[src/rtl/calc_pkg.sv]
// Shared definitions for the calculator operation sequencer: operand width,
// multiply step count, op codes and sequencer states.
package calc_pkg;

  localparam int W         = 17;
  localparam int MUL_STEPS = 17;

  localparam logic [1:0] OP_ADD = 2'b00;
  localparam logic [1:0] OP_SUB = 2'b01;
  localparam logic [1:0] OP_MUL = 2'b10;
  localparam logic [1:0] OP_NEG = 2'b11;

  typedef enum logic [2:0] {
    IDLE,
    EXEC,
    ABS_A,
    ABS_B,
    MUL_STEP,
    SIGN,
    DONE
  } state_e;

endpackage

[src/rtl/add17bit_2sComp.sv]
// 17-bit two's-complement ripple adder shared by every calculator operation.
// Only the sum is exported; callers rebuild carry-out from the MSBs.
module add17bit_2sComp
  import calc_pkg::*;
(
  input  logic [W-1:0] a,
  input  logic [W-1:0] b,
  input  logic         ci,
  output logic [W-1:0] sum
);

  logic [W-1:0] carry;

  always_comb begin
    carry    = '0;
    carry[0] = ci;
    for (int i = 1; i < W; i++) begin
      carry[i] = (a[i-1] & b[i-1]) | ((a[i-1] ^ b[i-1]) & carry[i-1]);
    end
    sum = a ^ b ^ carry;
  end

endmodule

[src/rtl/calc_op_sequencer.sv]
// Multi-cycle ADD/SUB/MUL/NEG sequencer built around one shared 17-bit adder;
// MUL is unsigned shift-add on operand magnitudes followed by a sign fix.
module calc_op_sequencer
  import calc_pkg::*;
(
  input  logic         clk,
  input  logic         rst,
  input  logic         start,
  input  logic [1:0]   op,
  input  logic [W-1:0] a,
  input  logic [W-1:0] b,
  output logic         busy,
  output logic         done,
  output logic [W-1:0] result,
  output logic         ovf
);

  state_e       state_q, state_d;
  logic [1:0]   op_q, op_d;
  logic [W-1:0] a_q, a_d, b_q, b_d;
  logic [W-1:0] acc_q, acc_d, mc_q, mc_d, mb_q, mb_d;
  logic [4:0]   cnt_q, cnt_d;
  logic         sticky_q, sticky_d, neg_q, neg_d;
  logic [W-1:0] result_q, result_d;
  logic         ovf_q, ovf_d, busy_q, busy_d, done_q, done_d;

  logic [W-1:0] add_a, add_b, add_sum, mb_shift;
  logic         add_ci, mul_carry;

  add17bit_2sComp u_add (
    .a   (add_a),
    .b   (add_b),
    .ci  (add_ci),
    .sum (add_sum)
  );

  always_comb begin
    add_a  = '0;
    add_b  = '0;
    add_ci = 1'b0;
    case (state_q)
      EXEC: begin
        case (op_q)
          OP_ADD:  begin add_a = a_q; add_b = b_q; end
          OP_SUB:  begin add_a = a_q; add_b = ~b_q; add_ci = 1'b1; end
          default: begin add_b = ~a_q; add_ci = 1'b1; end
        endcase
      end
      ABS_A:    begin add_b = ~a_q; add_ci = a_q[W-1]; end
      ABS_B:    begin add_b = ~b_q; add_ci = b_q[W-1]; end
      MUL_STEP: begin add_a = acc_q; add_b = mc_q; end
      SIGN:     begin add_b = ~acc_q; add_ci = neg_q; end
      default:  ;
    endcase
  end

  // Unsigned carry-out of acc + mc, rebuilt from the MSBs because the adder has no cout.
  assign mul_carry = (acc_q[W-1] & mc_q[W-1]) | ((acc_q[W-1] | mc_q[W-1]) & ~add_sum[W-1]);
  assign mb_shift  = mb_q >> 1;

  always_comb begin
    state_d  = state_q;
    op_d     = op_q;
    a_d      = a_q;
    b_d      = b_q;
    acc_d    = acc_q;
    mc_d     = mc_q;
    mb_d     = mb_q;
    cnt_d    = cnt_q;
    sticky_d = sticky_q;
    neg_d    = neg_q;
    result_d = result_q;
    ovf_d    = ovf_q;
    case (state_q)
      IDLE, DONE: begin
        state_d = IDLE;
        if (start) begin
          op_d    = op;
          a_d     = a;
          b_d     = b;
          state_d = (op == OP_MUL) ? ABS_A : EXEC;
        end
      end
      EXEC: begin
        result_d = add_sum;
        if (op_q == OP_NEG) ovf_d = (a_q == {1'b1, {(W-1){1'b0}}});
        else ovf_d = (add_a[W-1] == add_b[W-1]) && (add_sum[W-1] != add_a[W-1]);
        state_d = DONE;
      end
      ABS_A: begin
        mc_d     = a_q[W-1] ? add_sum : a_q;
        acc_d    = '0;
        cnt_d    = '0;
        sticky_d = 1'b0;
        neg_d    = (a_q[W-1] ^ b_q[W-1]) && (a_q != '0) && (b_q != '0);
        state_d  = ABS_B;
      end
      ABS_B: begin
        mb_d    = b_q[W-1] ? add_sum : b_q;
        state_d = MUL_STEP;
      end
      MUL_STEP: begin
        if (mb_q[0]) begin
          acc_d = add_sum;
          if (mul_carry) sticky_d = 1'b1;
        end
        if (mc_q[W-1] && (mb_shift != '0)) sticky_d = 1'b1;
        mc_d  = mc_q << 1;
        mb_d  = mb_shift;
        cnt_d = cnt_q + 5'd1;
        if (cnt_q == 5'(MUL_STEPS - 1)) state_d = SIGN;
      end
      SIGN: begin
        acc_d    = neg_q ? add_sum : acc_q;
        result_d = neg_q ? add_sum : acc_q;
        // A negative magnitude of exactly 2^16 is representable; anything larger is not.
        ovf_d    = sticky_q | (~neg_q & acc_q[W-1]) | (neg_q & acc_q[W-1] & (|acc_q[W-2:0]));
        state_d  = DONE;
      end
      default: state_d = IDLE;
    endcase
    busy_d = (state_d != IDLE) && (state_d != DONE);
    done_d = (state_d == DONE);
  end

  always_ff @(posedge clk or posedge rst) begin
    if (rst) begin
      state_q  <= IDLE;
      op_q     <= '0;
      a_q      <= '0;
      b_q      <= '0;
      acc_q    <= '0;
      mc_q     <= '0;
      mb_q     <= '0;
      cnt_q    <= '0;
      sticky_q <= 1'b0;
      neg_q    <= 1'b0;
      result_q <= '0;
      ovf_q    <= 1'b0;
      busy_q   <= 1'b0;
      done_q   <= 1'b0;
    end else begin
      state_q  <= state_d;
      op_q     <= op_d;
      a_q      <= a_d;
      b_q      <= b_d;
      acc_q    <= acc_d;
      mc_q     <= mc_d;
      mb_q     <= mb_d;
      cnt_q    <= cnt_d;
      sticky_q <= sticky_d;
      neg_q    <= neg_d;
      result_q <= result_d;
      ovf_q    <= ovf_d;
      busy_q   <= busy_d;
      done_q   <= done_d;
    end
  end

  assign busy   = busy_q;
  assign done   = done_q;
  assign result = result_q;
  assign ovf    = ovf_q;

endmodule

[config.mk]
export PLATFORM = ihp-sg13g2
export DESIGN_NAME = calc_op_sequencer
export DESIGN_NICKNAME = d
export VERILOG_FILES = /design/src/rtl/calc_pkg.sv /design/src/rtl/add17bit_2sComp.sv /design/src/rtl/calc_op_sequencer.sv
export SDC_FILE = /design/constraint.sdc
export NUM_CORES = 1
export LEC_CHECK = 0
export ABC_CLOCK_PERIOD_IN_PS = 3500
export BUFFER_PORTS_ARGS = -buffer_cell sg13g2_buf_2
export CAP_MARGIN = 10
export CORE_MARGIN = 25
export CORE_UTILIZATION = 55
export CTS_BUF_LIST = sg13g2_buf_8
export CTS_CLUSTER_DIAMETER = 40
export DETAILED_ROUTE_END_ITERATION = 10
export MAX_ROUTING_LAYER = Metal4
export PLACE_DENSITY = 0.79
export SYNTH_ARGS = -nofsm -noshare
export SYNTH_HDL_FRONTEND = slang
export SYNTH_SLANG_ARGS = --single-unit
[constraint.sdc]
create_clock -name clk -period 3.5 [get_ports clk]
set_input_delay 0.7 -clock clk [delete_from_list [all_inputs] [get_ports clk]]
set_output_delay 0.7 -clock clk [all_outputs]
set_load 0.02 [all_outputs]
## Yosys cells after proc, flatten, opt, wreduce, memory -nomap -nowiden

Index checks and enable logic that the tools add are counted.

- Register bits: 117
- Latch bits: 0
- RAM bits: 0
- Memory bits (read-only): 0
- Input bits: 39
- Output and inout port bits: 20
- Memories: 0

- $add $sub $neg: 1
- $mul: 0
- Div/mod/pow operators: 0
- Order comparisons: 0
- Eq/ne operators: 18
- Shift operators: 0
- Muxes and demuxes: 25
- Bitwise gates (word level): 81
- Reductions and logical operators: 22

Operator list:

| operator | count |
|---|---|
| $pmux 17 s2 | 5 |
| $mux 17 | 5 |
| $pmux 17 s5 | 1 |
| $not 17->17 | 3 |
| $pmux 17 s3 | 1 |
| $reduce_bool 17->1 | 3 |
| $and 1x1->1 | 37 |
| $xor 17x17->17 | 2 |
| $or 1x1->1 | 20 |
| $eq 17x17->1 const B | 1 |
| $xor 1x1->1 | 17 |
| $reduce_or 16->1 | 1 |
| $pmux 3 s5 | 1 |
| $eq 3x3->1 const B | 4 |
| $pmux 5 s2 | 1 |
| $ne 3x3->1 const B | 3 |
| $eq 3x2->1 const B | 2 |
| $reduce_bool 2->1 | 3 |
| $reduce_bool 3->1 | 2 |
| $reduce_or 2->1 | 3 |
| $add 5x1->5 const B | 1 |
| $eq 5x5->1 const B | 1 |
| $logic_and 1x1->1 | 5 |
| $mux 1 | 5 |
| other kinds (15) | 20 |

## Depth between registers and ports, before layout

Gate-level depths: netlist of the first run.

- Depth in word-level cells: 45
- Gate-level depth with buffers: 16

## By module

Synthesis of the first run repeated with hierarchy kept, for this count alone.

- Cells, all modules: 881
- Area total of the unflattened synthesis: 13430.3 µm²

Modules (own cells, without submodules):

| module | times used | cells each | area an instance (µm²) | sequential area each (µm²) |
|---|---|---|---|---|
| calc_op_sequencer | 1 | 748 | 12006.1 | 5731.7 |
| add17bit_2sComp | 1 | 133 | 1424.2 | 0.0 |

## Worst setup path before layout of the first run

OpenSTA, ideal clock, no wires.

- Path type: flip-flop to flip-flop
- Start: reg op_q[0]
- End: reg sticky_q
- Setup time: 118 ps
- Data arrival time: 2015 ps
- Data required time: 3382 ps
- Setup slack: 1367 ps
- Stages on the path, launching flop included: 14
- Path buffers: 2
- Clock period less this slack: 2133 ps
- Cells stage by stage: dfrbpq_1 -> buf_16 -> nor3_2 -> a21oi_2 -> a221oi_1 -> a22oi_1 -> o21ai_1 -> a221oi_1 -> buf_4 -> a21o_2 -> a221oi_1 -> o21ai_1 -> xnor2_1 -> a21o_1

- Word-level cells in the longest chain between the ends: 43
- Elaborated cells on any way between the ends: 80
- Those cells by class: 2 x eq/ne; 6 x mux; 69 x bitwise; 3 x reduce/logical

RTL lines:

| item | RTL line | RTL |
|---|---|---|
| from (decl) | calc_op_sequencer.sv:19 | `logic [1:0] op_q, op_d;` |
| from (signal assigned) | calc_op_sequencer.sv:144 | `op_q <= op_d;` |
| $eq 2x1->1 / $logic_not 2->1 (equally long branches) | calc_op_sequencer.sv:43 | `case (op_q)` |
| $reduce_or 2->1 (no line) | -- |  |
| $mux 17 | calc_op_sequencer.sv:43 |  |
| $pmux 17 s2 | calc_op_sequencer.sv:41 | `case (state_q)` |
| $xor 1x1->1 | add17bit_2sComp.sv:18 | `carry[i] = (a[i-1] & b[i-1]) \| ((a[i-1] ^ b[i-1]) & carry[i-1]);` |
| $and 1x1->1 | add17bit_2sComp.sv:18 |  |
| $or 1x1->1 | add17bit_2sComp.sv:18 |  |
| $and 1x1->1 | add17bit_2sComp.sv:18 |  |
| [27 not listed] | -- |  |
| $and 1x1->1 | add17bit_2sComp.sv:18 |  |
| $or 1x1->1 | add17bit_2sComp.sv:18 |  |
| $xor 17x17->17 (*) | add17bit_2sComp.sv:20 | `sum = a ^ b ^ carry;` |
| $not 1->1 (*) | calc_op_sequencer.sv:58 | `assign mul_carry = (acc_q[W-1] & mc_q[W-1]) \| ((acc_q[W-1] \| mc_q[W-1]) & ~add_sum[W-1]);` |
| $and 1x1->1 (*) | calc_op_sequencer.sv:58 |  |
| $or 1x1->1 (*) | calc_op_sequencer.sv:58 |  |
| $ne 3x3->1 (no line) (*) | -- |  |
| $reduce_and 3->1 (no line) (*) | -- |  |
| to (signal assigned) | calc_op_sequencer.sv:151 | `sticky_q <= sticky_d;` |
| to (decl) | calc_op_sequencer.sv:23 | `logic sticky_q, sticky_d, neg_q, neg_d;` |

Mark *: on every way between the ends. The rest lies on a longest branch, timed or not.
A chain may end at the register's enable or synchronous reset.

## Final worst setup path of the first run

- Start: reg op_q[1]
- End: reg sticky_q

The elaborated chain is that of the path after synthesis.

==> results of run 1 <==
-- critical path, stage by stage, from the launching register on --
cell	delay, ns
dfrbpq_1	0.24
buf_1	0.20
buf_1	0.21
nand3b_1	0.17
a21oi_2	0.14
a22oi_1	0.14
a221oi_1	0.21
nor2b_1	0.07
a221oi_1	0.35
a21o_2	0.23
a221oi_1	0.15
o21ai_1	0.23
xnor2_1	0.31
a21o_1	0.18
-- worst paths after layout --
path	startpoint	to	slack, ns	cells after the start
setup / recovery	op_q[1]	sticky_q	0.54	13
hold / removal	result[5]	result[5]	0.28	2
setup reg to reg	op_q[1]	sticky_q	0.54	13
hold reg to reg	result[5]	result[5]	0.28	2
max in group asynchronous	rst	result[4]	1.88	6
min in group asynchronous	rst	a_q[15]	0.78	2
-- cell families (layout without fill, tap and decap cells) --
family                    count (synthesis)  after routing  synth area share [%]
muxes                                    31             31                 4.296
xor gates and xnor gates                 28             28                 3.094
and+or+nand+nor                         318            318                 20.75
DFF                                     117            117                 43.64
buffers and inverters                   101            234                 6.949
AOI/OAI and AO/OA                       274            274                 21.27
-- state kept, by name, indices dropped and copies added, names as in the netlist --
register  count
a_q          17
acc_q        17
b_q          17
mb_q         17
mc_q         17
result       17
cnt_q         5
state_q       3
op_q          2
busy          1
done          1
neg_q         1
ovf           1
sticky_q      1
-- area by class of cell --
class / count / area (um2)
inverters: 33 / 181.4
clock inverters: 11 / 59.88
repair buffers: 141 / 1136
clock buffers: 49 / 1156
fillers: 1247 / 8540
flip-flops and latches: 117 / 5732
multi-input cells: 651 / 6492
-- power by group through the flow --
| stage | sequential [mW] | combinational (mW) | clock (mW) |
|---|---|---|---|
| 2_1_floorplan | 2.81 | 2.08 | 0 |
| 3_3_place_gp | 2.96 | 2.62 | 0 |
| 3_5_place_dp | 2.97 | 2.66 | 0 |
| 4_1_cts | 2.96 | 2.67 | 1.52 |
| 5_1_grt | 3.02 | 3.00 | 1.59 |
| 6_report | 2.97 | 2.72 | 1.51 |
-- cells in the final DEF (no fill, tap or decap), types with 17 or more instances in the layout --
master and instances:
buf_1 79, nand3_1 17, mux2_1 30, and2_1 32, a21oi_1 61, nand2_1 83, o21ai_1 115, nor2_1 70
inv_1 43, a221oi_1 26, nand2b_1 20, xnor2_1 21, dfrbpq_1 117, a22oi_1 54, buf_2 62, nor2b_1 27
buf_8 49, nor3_1 20, nor4_1 18
-- routing by layer --
layer	up-vias	global-route usage, %	wire length (um)
Metal1	3426	-	-
Metal2	3224	22.15	13460
Metal3	360	17.69	15290
Metal4	0	0.5683	2155
Metal5	-	-	0
-- stage by stage --
| step | utilization, % | instances | hold WS [ns] | area [um2] | total power [mW] |
|---|---|---|---|---|---|
| after floorplan | - | 869 | 0.2727 | 13140 | 4.893 |
| after global placement | 58.12 | 942 | 0.2706 | 13540 | 5.581 |
| after detailed placement | 58.12 | 942 | 0.2749 | 13540 | 5.629 |
| after CTS | 63.34 | 1002 | 0.2818 | 14760 | 7.153 |
| after global routing | 63.34 | 1002 | 0.2969 | 14760 | 7.610 |
| final | 63.34 | 1002 | 0.2780 | 14760 | 7.206 |
==> impl_summary.txt, run 1 <==
----------------------------------------------------
[Synthesis]
  Count of synthesis-stage warnings from yosys ... 1
  Synthesized netlist net count ... between 900 and 1000
  Cell area after synthesis ... 0.01314 mm2
  Count leader, synth ... dfrbpq_1
  Mean post-synth cell area ... roughly 15 um2
  Top FF cell, synth ... dfrbpq_1
  Post-synthesis sequential area ratio ... a little over two fifths
  Flops & latches, synth ... between 100 and 150
  Post-synthesis cell type with the largest combined area ... dfrbpq_1
  Top cell types by occurrence after synthesis ... dfrbpq_1, o21ai_1, nand2_1
  Synth area leaders ... dfrbpq_1, o21ai_1, nand2_1
  Cell variety after synth ... 37
  Area share of the largest cell type after synthesis ... 43.64%
  Post-Syn Instances ... 869

[Drt]
  Routed WL ... just over 30000 um
  Average wire per standard cell ... 30.85 um
  Number of violations reported at the end of detailed-routing iteration 0 ... ~650
  Average vias per placed instance ... between 6 and 7
  Final ANT Viol Nets ... 0
  Total vias in the final route ... ~7000
  Total iterations of the first detailed-routing run ... 5
  Residual DRC ... 0

[Pwr]
  Power density normalized to cell area ... approximately 500 mW/mm2
  Net switching component of the power ... approximately 2.6 mW
  Switching part of the total power ... 36.18%
  Max rail drop VDD ... approximately 6.1 mV
  Part of the total power dissipated in combinational logic ... 37.8%
  Internal power of the cells ... 4.598 mW
  Clk network pwr share ... a little over a fifth
  Part of the power in registers ... 41.2%
  Leakage power ... 615.6 nW

[CTS]
  Post-CTS Setup Repair Bufs ... 0
  Total of cells resized after clock tree synthesis ... 0
  Number of buffers added by the clock tree synthesis step ... between 40 and 50
  Number of buffers on the longest clock path ... 3
  CTS root buffer ... buf_8
  Sink count of the clock tree ... roughly 120
  Number of buffers inserted for hold repair after clock tree synthesis ... 0
  Max H-tree Level ... 5
  Clock latency of the later-clocked register in the worst-skew pair ... around 0.3 ns
  Clock transition at the registers of the reported paths ... roughly 0.030 ns
  CTS tree ... built

[Global routing]
  Global-route total usage across every layer ... between 10% and 20%
  Number of antenna violations at the first check in global routing ... 0
  Vias in the first global route ... around 7000
  Maximum number of pins on one net before global-route repair ... 17
  Global-route wire length before repair ... 48070 um
  Overflow left after global routing ... 0

[Setup path]
  Critical Path Fanout Max ... 8
  Setup crit start kind ... flop
  Type of the worst setup path ... reg2reg
  Critical path data arrival time ... between 3 and 4 ns
  WP data required ... between 3 and 4 ns
  Sort of element at the end of the critical path ... flop

[Run status]
  Violations in the final reports ... max-fanout violations
  Outcome ... finished, violations left

[Floorplan]
  Starting utilization of the core area ... a little under three fifths
  Floorplan die height ... between 200 and 250 um
  Die X ... 204.5 um
  Tap cell instance count ... 0
  Full die area ... about 0.042 mm2
  Number of core rows ... 40
  Area of the core region ... about 0.023 mm2
  Ports ... 59

[STA]
  Number of failing setup endpoints in the final timing report ... 0
  Timing-limited maximum frequency ... roughly 340 MHz
  Max Transition Viols Final ... 0
  Fin. Hold Viols ... 0
  Fin crit share ... 84.50%
  Max-Slew Margin vs Limit ... 69.69%
  Max-fanout violation count ... 1
  Clock tree skew after final layout ... between 0.007 and 0.008 ns
  RSZ-0062 raised after global routing ... no
  Accumulated negative setup slack ... 0 ns
  Shortest period the worst path allows ... 2.958 ns
  Slew at the pin with the worst max-slew slack ... 0.7599 ns
  Worst setup margin ... ~0.54 ns

[Finish]
  Number of antenna repair diodes ... 0
  Layout net count ... slightly above 1000
  Layout cell share with drive strength beyond 1 ... between 10% and 20%
  Area growth from synthesis to final layout ... 12.33%

[Place]
  HPWL after detailed placement ... 24220 um
  Post-placement worst setup slack ... roughly 0.7 ns
  Quantity of I/O buffers inserted on ports ... slightly below 60
  Routability-driven placement congestion ratio ... 0.6817

[Job]
  Maximum Capacitance Violations ... 0

[Hold path]
  Class of the tightest hold or removal check ... reg2reg

----------------------------------------------------
(Power assumes the default switching activity.)
==> run 2: changes to the inputs <==
--- a/config.mk
+++ b/config.mk
@@ -5,7 +5,8 @@
 export SDC_FILE = /design/constraint.sdc
 export NUM_CORES = 1
 export LEC_CHECK = 0
-export ABC_CLOCK_PERIOD_IN_PS = 3500
+export ABC_AREA = 1
+export ABC_CLOCK_PERIOD_IN_PS = 2800
 export BUFFER_PORTS_ARGS = -buffer_cell sg13g2_buf_2
 export CAP_MARGIN = 10
 export CORE_MARGIN = 25
==> constraint.sdc (replaced) <==
create_clock -name clk -period 2.8 [get_ports clk]
set_input_delay 0.56 -clock clk [delete_from_list [all_inputs] [get_ports clk]]
set_output_delay 0.56 -clock clk [all_outputs]
set_load 0.02 [all_outputs]
==> run 2 against run 1 <==
The flow finishes with violations (max-fanout violations, negative setup slack). Via count rose by 5.3%. Critical path depth rose by 17. Clock-buffer cell count did not move. Core utilization rose by 4.0 points. Maximum frequency fell by 1.2%. Synthesized cell count rose by 5.1%. Final area rose by 5.0%. Setup slack got worse by 0.74 ns. Area after synthesis fell by 2.2%.
==> impl_summary.txt, run 2 <==
----------------------------------------------------
[CTS]
  Sink count of the clock tree ... 117 (unchanged)
  Clock transition at the registers of the reported paths ... 0.03 ns (about the same)
  CTS tree ... built
  Number of buffers added by the clock tree synthesis step ... 49 (unchanged)
  CTS root buffer ... buf_8
  Clock latency of the later-clocked register in the worst-skew pair ... 0.30 ns (about the same)
  Max H-tree Level ... 5 (unchanged)
  Number of buffers on the longest clock path ... 3 (unchanged)

[Place]
  Routability-driven placement congestion ratio ... 0.6416 (-5.9%)
  Quantity of I/O buffers inserted on ports ... 58 (unchanged)
  Post-Place Cells ... 1027 (+9.0%)
  Placed Area ... 0.01365 mm2 (+0.82%)
  HPWL after detailed placement ... 23340 um (-3.6%)

[Setup path]
  Type of the worst setup path ... reg2reg
  WP data required ... 2.97 ns (-0.71 ns)
  Most frequent cell on the critical path ... buf_1
  RR Startpoint ... state_q[1]
  Sort of element at the end of the critical path ... flop
  Critical path data arrival time ... 3.17 ns (+0.03 ns)
  Register-to-Register Setup Slack ... -0.19 ns (-0.74 ns)
  Path depth of the worst reg2reg path ... 30 (+17)
  Setup crit start kind ... flop
  Cell with the biggest individual delay on the critical path ... dfrbpq_2
  Max incr delay on CP ... 0.23 ns (-0.12 ns)
  Critical Path Fanout Max ... 6 (-2)
  R2r endpoint ... acc_q[2]

[Drt]
  Metal2 WL ... 14380 um (+6.8%)
  Number of violations reported at the end of detailed-routing iteration 0 ... 577 (-12%)
  DR WL Metal4 ... 2231 um (+3.5%)
  Final ANT Viol Nets ... 0 (unchanged)
  Routed WL ... 31260 um (+1.1%)
  Residual DRC ... 0 (unchanged)
  Total iterations of the first detailed-routing run ... 5 (unchanged)
  Total vias in the final route ... 7381 (+5.3%)
  Average vias per placed instance ... 6.435 (-8.0%)
  Average wire per standard cell ... 27.25 um (-12%)
  Metal3 wire len ... 14650 um (-4.2%)

[Floorplan]
  Ports ... 59 (unchanged)
  Number of core rows ... 40 (unchanged)
  Tap cell instance count ... 0 (unchanged)
  Starting utilization of the core area ... 55.84% (-0.54 points)
  Floorplan die height ... 202.8 um (-0.83%)
  Full die area ... 0.04114 mm2 (-1.7%)
  Die X ... 202.8 um (-0.83%)
  Area of the core region ... 0.02301 mm2 (-1.2%)

[Finish]
  Combined flip-flop and latch cell area ... 0.005739 mm2 (+0.13%)
  Number of antenna repair diodes ... 0 (unchanged)
  Area growth from synthesis to final layout ... 20.58%
  Commonest cells after routing, fill and taps aside ... buf_1, dfrbpq_1, a21oi_1
  Commonest non-fill, non-tap cell in the layout ... buf_1
  Combined area of the multi-input logic cells ... 0.006131 mm2 (-5.6%)
  Layout net count ... 1177 (+14%)
  Number of filler instances in the final layout ... 1161 (-6.9%)
  Non-filler cells in the finished layout ... 1147 (+14%)
  Layout cell share with drive strength beyond 1 ... 18.31% (+6.3 points)
  Final cell area excluding filler cells ... 0.01549 mm2 (+5.0%)

[Run status]
  Outcome ... finished, violations left
  Violations in the final reports ... max-fanout violations, negative setup slack

[Synthesis]
  Mean post-synth cell area ... 14.07 um2 (-6.9%)
  Post-synthesis sequential area ratio ... 44.62% (+0.98 points)
  Cell area after synthesis ... 0.01285 mm2 (-2.2%)
  Synth area leaders ... dfrbpq_1, a21oi_1, a22oi_1
  Synthesized netlist net count ... 952 (+4.8%)
  Count of synthesis-stage warnings from yosys ... 1 (unchanged)
  Flops & latches, synth ... 117 (unchanged)
  Post-synthesis cell type with the largest combined area ... dfrbpq_1
  Area share of the largest cell type after synthesis ... 44.62% (+0.98 points)
  Post-Syn Instances ... 913 (+5.1%)
  Cell variety after synth ... 34 (-8.1%)
  Top FF cell, synth ... dfrbpq_1
  Top cell types by occurrence after synthesis ... dfrbpq_1, a21oi_1, nand2_1
  Count leader, synth ... dfrbpq_1

[STA]
  Max-Slew Margin vs Limit ... 84.14% (+14 points)
  Slew at the pin with the worst max-slew slack ... 0.3978 ns (-0.3621 ns)
  Fin crit share ... 106.9% (+22 points)
  Fin. Hold Viols ... 0 (unchanged)
  Timing-limited maximum frequency ... 334.0 MHz (-1.2%)
  Number of failing setup endpoints in the final timing report ... 21 (+21)
  Max Transition Viols Final ... 0 (unchanged)
  Accumulated negative setup slack ... -2.230 ns (-2.230 ns)
  RSZ-0062 raised after global routing ... yes
  Worst setup margin ... -0.1943 ns (-0.7367 ns)
  Shortest period the worst path allows ... 2.994 ns (+0.03674 ns)
  Clock tree skew after final layout ... 0.006816 ns (-0.0004499 ns)
  Max-fanout violation count ... 1 (unchanged)

[Global routing]
  Vias in the first global route ... 7175 (+2.2%)
  Number of antenna violations at the first check in global routing ... 0 (unchanged)
  Global-route wire length before repair ... 47070 um (-2.1%)
  Global-route total usage across every layer ... 13.50% (-0.33 points)
  Overflow left after global routing ... 0 (unchanged)
  Maximum number of pins on one net before global-route repair ... 17 (unchanged)

[Hold path]
  Hold path start ... result[11]
  Endpoint of the worst hold path ... result[11]
  Class of the tightest hold or removal check ... reg2reg
  Hold-critical path depth ... 2 (unchanged)

[Job]
  Maximum Capacitance Violations ... 0 (unchanged)

----------------------------------------------------
==> run 2: cell count changes in the layout (fill, tap and decap cells not counted), moves of 14 or more <==
cell / delta
inv_1: +51
a221oi_1: -25
a21o_1: -14
o21ai_1: -31
mux2_1: -26
nand2_2: +46
and2_1: -32
nor2_1: +15
buf_1: +81
a21oi_1: +40
nand3_1: +29
a22oi_1: +22
nor2b_1: -26
==> run 2: cells by family (layout without fill, tap and decap cells) <==
logic type      Yosys count  in the layout  synth area share, %
simple gates            341            341                22.64
compound gates          269            269                20.16
buf+inv                 152            386                8.617
flops                   117            117                44.62
xor+xnor                 30             30                3.390
mux                       4              4               0.5650
==> run 2: cell type report <==
cell class,count,share of cell area (%)
Multi-Input combinational cell,644,39.58
Sequential cell,117,37.05
Clock buffer,49,7.461
Inverter,91,3.385
Timing Repair Buffer,235,12.15
Clock inverter,11,0.3865
==> run 2: metal layers <==
layer	part of all wire, %	track usage, %	vias to the layer above
Metal5	0	-	-
Metal1	-	-	3670
Metal4	7.1	0.3591	0
Metal2	46	22.42	3350
Metal3	47	16.81	361
==> run 2: stage by stage <==
step	hold WS, ns	setup slack [ns]	util, %
floorplan	0.2628	0.02673	-
global placement	0.2765	-0.007132	59.34
detailed placement	0.2777	-0.1951	59.34
CTS	0.2846	0.005945	65.23
global route	0.3013	-0.4065	67.33
finish	0.2841	-0.1943	67.33
==> run 2: critical path, delay by kind of cell, from the launching register on <==
kind	cells	cell delay, ns
AO/OA/AOI/OAI	3	0.28
AND/OR/NAND/NOR	3	0.36
XOR/XNOR	2	0.36
flip-flops	1	0.23
buffers and inverters	22	1.64
==> run 2: repair_timing <==
item / 4_1_cts / 5_1_grt
endpoints found under the setup margin: 15 / 22
hold buffers: 0 / 0
gates resized for setup: 9 / 36
setup buffers: 14 / 47
pin swaps: 13 / 29
==> run 2: how the worst max path moves through the flow <==
stage                     startpoint          to  slack, ns  depth (start not counted)
after floorplan                  rst      a_q[0]       0.03                          1
after detailed placement  state_q[2]   acc_q[16]      -0.20                         39
after global placement    state_q[2]  result[16]     -0.007                         39
final                     state_q[1]    acc_q[2]      -0.19                         30
after global routing      state_q[1]    acc_q[2]      -0.41                         30
after CTS                 state_q[0]   acc_q[16]      0.006                         42
Power of run 2 is not shown: default switching activity piles up to over one toggle a cycle in this logic, so the estimate is an artifact.
==> run 3: changes to the inputs <==
--- a/config.mk
+++ b/config.mk
@@ -9,13 +9,15 @@
 export ABC_CLOCK_PERIOD_IN_PS = 2800
 export BUFFER_PORTS_ARGS = -buffer_cell sg13g2_buf_2
 export CAP_MARGIN = 10
+export CELL_PAD_IN_SITES_DETAIL_PLACEMENT = 1
+export CELL_PAD_IN_SITES_GLOBAL_PLACEMENT = 2
 export CORE_MARGIN = 25
-export CORE_UTILIZATION = 55
+export CORE_UTILIZATION = 40
 export CTS_BUF_LIST = sg13g2_buf_8
 export CTS_CLUSTER_DIAMETER = 40
 export DETAILED_ROUTE_END_ITERATION = 10
 export MAX_ROUTING_LAYER = Metal4
-export PLACE_DENSITY = 0.79
+export PLACE_DENSITY = 0.87
 export SYNTH_ARGS = -nofsm -noshare
 export SYNTH_HDL_FRONTEND = slang
 export SYNTH_SLANG_ARGS = --single-unit
==> run 3 against run 2 <==
The run still ends with max-fanout violations, negative setup slack unresolved. Clock-buffer cell count unchanged. First-iteration DRC count fell by 31%. Register-to-register slack better by 0.12 ns. Global-route usage decreased by 1.3 points. Clock skew about the same. Cell count shrank 0.35%. Critical path depth increased by 11. Flip-flop and latch count unchanged. Die area rose by 28%. Sequential share of layout area increased by 0.091 points.
==> impl_summary.txt, run 3 (synthesis results as in run 2) <==
----------------------------------------------------
[Finish]
  Commonest cells after routing, fill and taps aside ... buf_1, dfrbpq_1, a21oi_1
  Non-filler cells in the finished layout ... 1143 (-0.35%)
  Layout cell share with drive strength beyond 1 ... 17.50% (-0.81 points)
  Commonest non-fill, non-tap cell in the layout ... buf_1
  Layout net count ... 1173 (-0.34%)
  Number of filler instances in the final layout ... 2297 (+98%)
  Fin util ... 48.71% (-19 points)
  Number of antenna repair diodes ... 0 (unchanged)
  Final cell area excluding filler cells ... 0.01545 mm2 (-0.25%)
  Area growth from synthesis to final layout ... 20.28%

[Setup path]
  R2r endpoint ... result[16]
  Max incr delay on CP ... 0.20 ns (-0.03 ns)
  Critical Path Fanout Max ... 6 (unchanged)
  Setup crit start kind ... flop
  Sort of element at the end of the critical path ... flop
  Cell with the biggest individual delay on the critical path ... dfrbpq_2
  RR Startpoint ... state_q[0]
  Type of the worst setup path ... reg2reg
  Path depth of the worst reg2reg path ... 41 (+37%)
  Critical path data arrival time ... 3.05 ns (-0.12 ns)
  Register-to-Register Setup Slack ... -0.07 ns (+0.12 ns)
  WP data required ... 2.98 ns (about the same)
  Most frequent cell on the critical path ... nand2_2

[Drt]
  Total iterations of the first detailed-routing run ... 5 (unchanged)
  Residual DRC ... 0 (unchanged)
  Average wire per standard cell ... 30.19 um (+11%)
  Metal3 wire len ... 15710 um (+7.2%)
  DR WL Metal4 ... 1186 um (-47%)
  Average vias per placed instance ... 6.263 (-2.7%)
  Total vias in the final route ... 7159 (-3.0%)
  Metal2 WL ... 17610 um (+22%)
  Final ANT Viol Nets ... 0 (unchanged)
  Number of violations reported at the end of detailed-routing iteration 0 ... 401 (-31%)
  Routed WL ... 34510 um (+10%)
  Highest Signal Layer ... Metal4

[STA]
  Clock tree skew after final layout ... 0.007103 ns (+0.0002875 ns)
  Fin. Hold Viols ... 0 (unchanged)
  Max-Slew Margin vs Limit ... 78.63% (-5.5 points)
  Timing-limited maximum frequency ... 348.4 MHz (+4.3%)
  Number of failing setup endpoints in the final timing report ... 9 (-57%)
  Fin crit share ... 102.5% (-4.4 points)
  Slew at the pin with the worst max-slew slack ... 0.5359 ns (+0.1381 ns)
  Worst hold slack after final layout ... 0.2833 ns (-0.0008540 ns)
  Shortest period the worst path allows ... 2.870 ns (-0.1243 ns)
  Accumulated negative setup slack ... -0.3714 ns (+1.859 ns)
  RSZ-0062 raised after global routing ... yes
  Worst setup margin ... -0.07005 ns (+0.1243 ns)
  Max-fanout violation count ... 1 (unchanged)
  Max Transition Viols Final ... 0 (unchanged)

[Global routing]
  Overflow left after global routing ... 0 (unchanged)
  Number of antenna violations at the first check in global routing ... 0 (unchanged)
  Vias in the first global route ... 7350 (+2.4%)
  Global-route wire length before repair ... 52500 um (+12%)
  Global-route total usage across every layer ... 12.24% (-1.3 points)
  Maximum number of pins on one net before global-route repair ... 17 (unchanged)

[Floorplan]
  Floorplan die height ... 229.2 um (+13%)
  Area of the core region ... 0.03172 mm2 (+38%)
  Number of core rows ... 47 (+18%)
  Ports ... 59 (unchanged)
  Tap cell instance count ... 0 (unchanged)
  Die X ... 229.2 um (+13%)
  Starting utilization of the core area ... 40.50% (-15 points)
  Full die area ... 0.05254 mm2 (+28%)

[Run status]
  Outcome ... finished, violations left
  Violations in the final reports ... max-fanout violations, negative setup slack

[CTS]
  CTS tree ... built
  CTS root buffer ... buf_8
  Max H-tree Level ... 5 (unchanged)
  Number of buffers added by the clock tree synthesis step ... 49 (unchanged)
  Clock latency of the later-clocked register in the worst-skew pair ... 0.31 ns (about the same)
  Sink count of the clock tree ... 117 (unchanged)
  Clock transition at the registers of the reported paths ... 0.02 ns (about the same)
  Number of buffers on the longest clock path ... 3 (unchanged)

[Hold path]
  Hold-critical path depth ... 2 (unchanged)
  Endpoint of the worst hold path ... result[1]
  Hold path start ... result[1]
  Class of the tightest hold or removal check ... reg2reg

[Pwr]
  Max rail drop VDD ... 10.18 mV
  Net switching component of the power ... between 3 and 4 mW
  Part of the power in registers ... a little under two fifths
  Part of the total power dissipated in combinational logic ... 43.8%
  Power density normalized to cell area ... ~670 mW/mm2
  Switching part of the total power ... 38.38%
  Design Power ... about 10 mW
  Internal power of the cells ... about 6.4 mW
  Clk network pwr share ... between 10% and 20%
  Leakage power ... around 1000 nW

[Place]
  Routability-driven placement congestion ratio ... 0.6039 (-5.9%)
  HPWL after detailed placement ... 26620 um (+14%)
  Post-placement worst setup slack ... -0.1785 ns (+0.01658 ns)
  Placed Area ... 0.01376 mm2 (+0.77%)
  Quantity of I/O buffers inserted on ports ... 58 (unchanged)
  Post-Place Cells ... 1041 (+1.4%)

[Job]
  Maximum Capacitance Violations ... 0 (unchanged)

----------------------------------------------------
run 3: cell types whose count changed in the layout (fill, tap and decap cells not counted), sizes merged:
| cell | delta |
|---|---|
| buf | -4 |
run 3: repair_timing:
action / CTS / global route
setup buffers: 20 / 23
setup endpoints to repair: 15 / 21
hold buffers: 0 / 0
pin swaps: 11 / 20
resized for setup: 14 / 26
run 3: per-layer routing:
metal,GRT usage [%],vias to the layer above
Metal1,-,3674
Metal2,21.62,3336
Metal3,14.42,149
Metal4,0.08430,0
Metal5,-,-
run 3: worst max path at each step:
stage                     startpoint          to  slack, ns  depth (start not counted)
after floorplan                  rst      a_q[0]       0.03                          1
after detailed placement  state_q[0]    mb_q[16]      -0.18                         42
final                     state_q[0]  result[16]      -0.07                         41
after global routing      state_q[0]  result[16]      -0.26                         41
after global placement    state_q[0]  result[16]      -0.05                         40
after CTS                 state_q[0]   acc_q[16]     0.0004                         42
run 3: critical path, delay by kind of cell, from the launching register on:
kind	cells	cell delay [ns]
flip-flops	1	0.20
AND/OR/NAND/NOR	35	1.89
AO/OA/AOI/OAI	4	0.50
buffers and inverters	2	0.15
run 3: power groups by stage:
stage	clock, mW	combinational (mW)	sequential, mW
after global placement	0	4.05	3.87
after floorplan	0	2.87	3.80
after CTS	1.91	4.26	3.88
after global routing	2.00	5.02	3.96
final	1.90	4.51	3.90
after detailed placement	0	4.14	3.89
run 3: cell type report:
class / count / area [um2] / share of cell area, %
inverter: 91 / 518.9 / 3.358
clock inverter: 11 / 59.88 / 0.3875
sequential: 117 / 5739 / 37.14
clock buffer: 49 / 1156 / 7.479
multi-input combinational: 644 / 6107 / 39.52
timing repair buffer: 231 / 1872 / 12.12
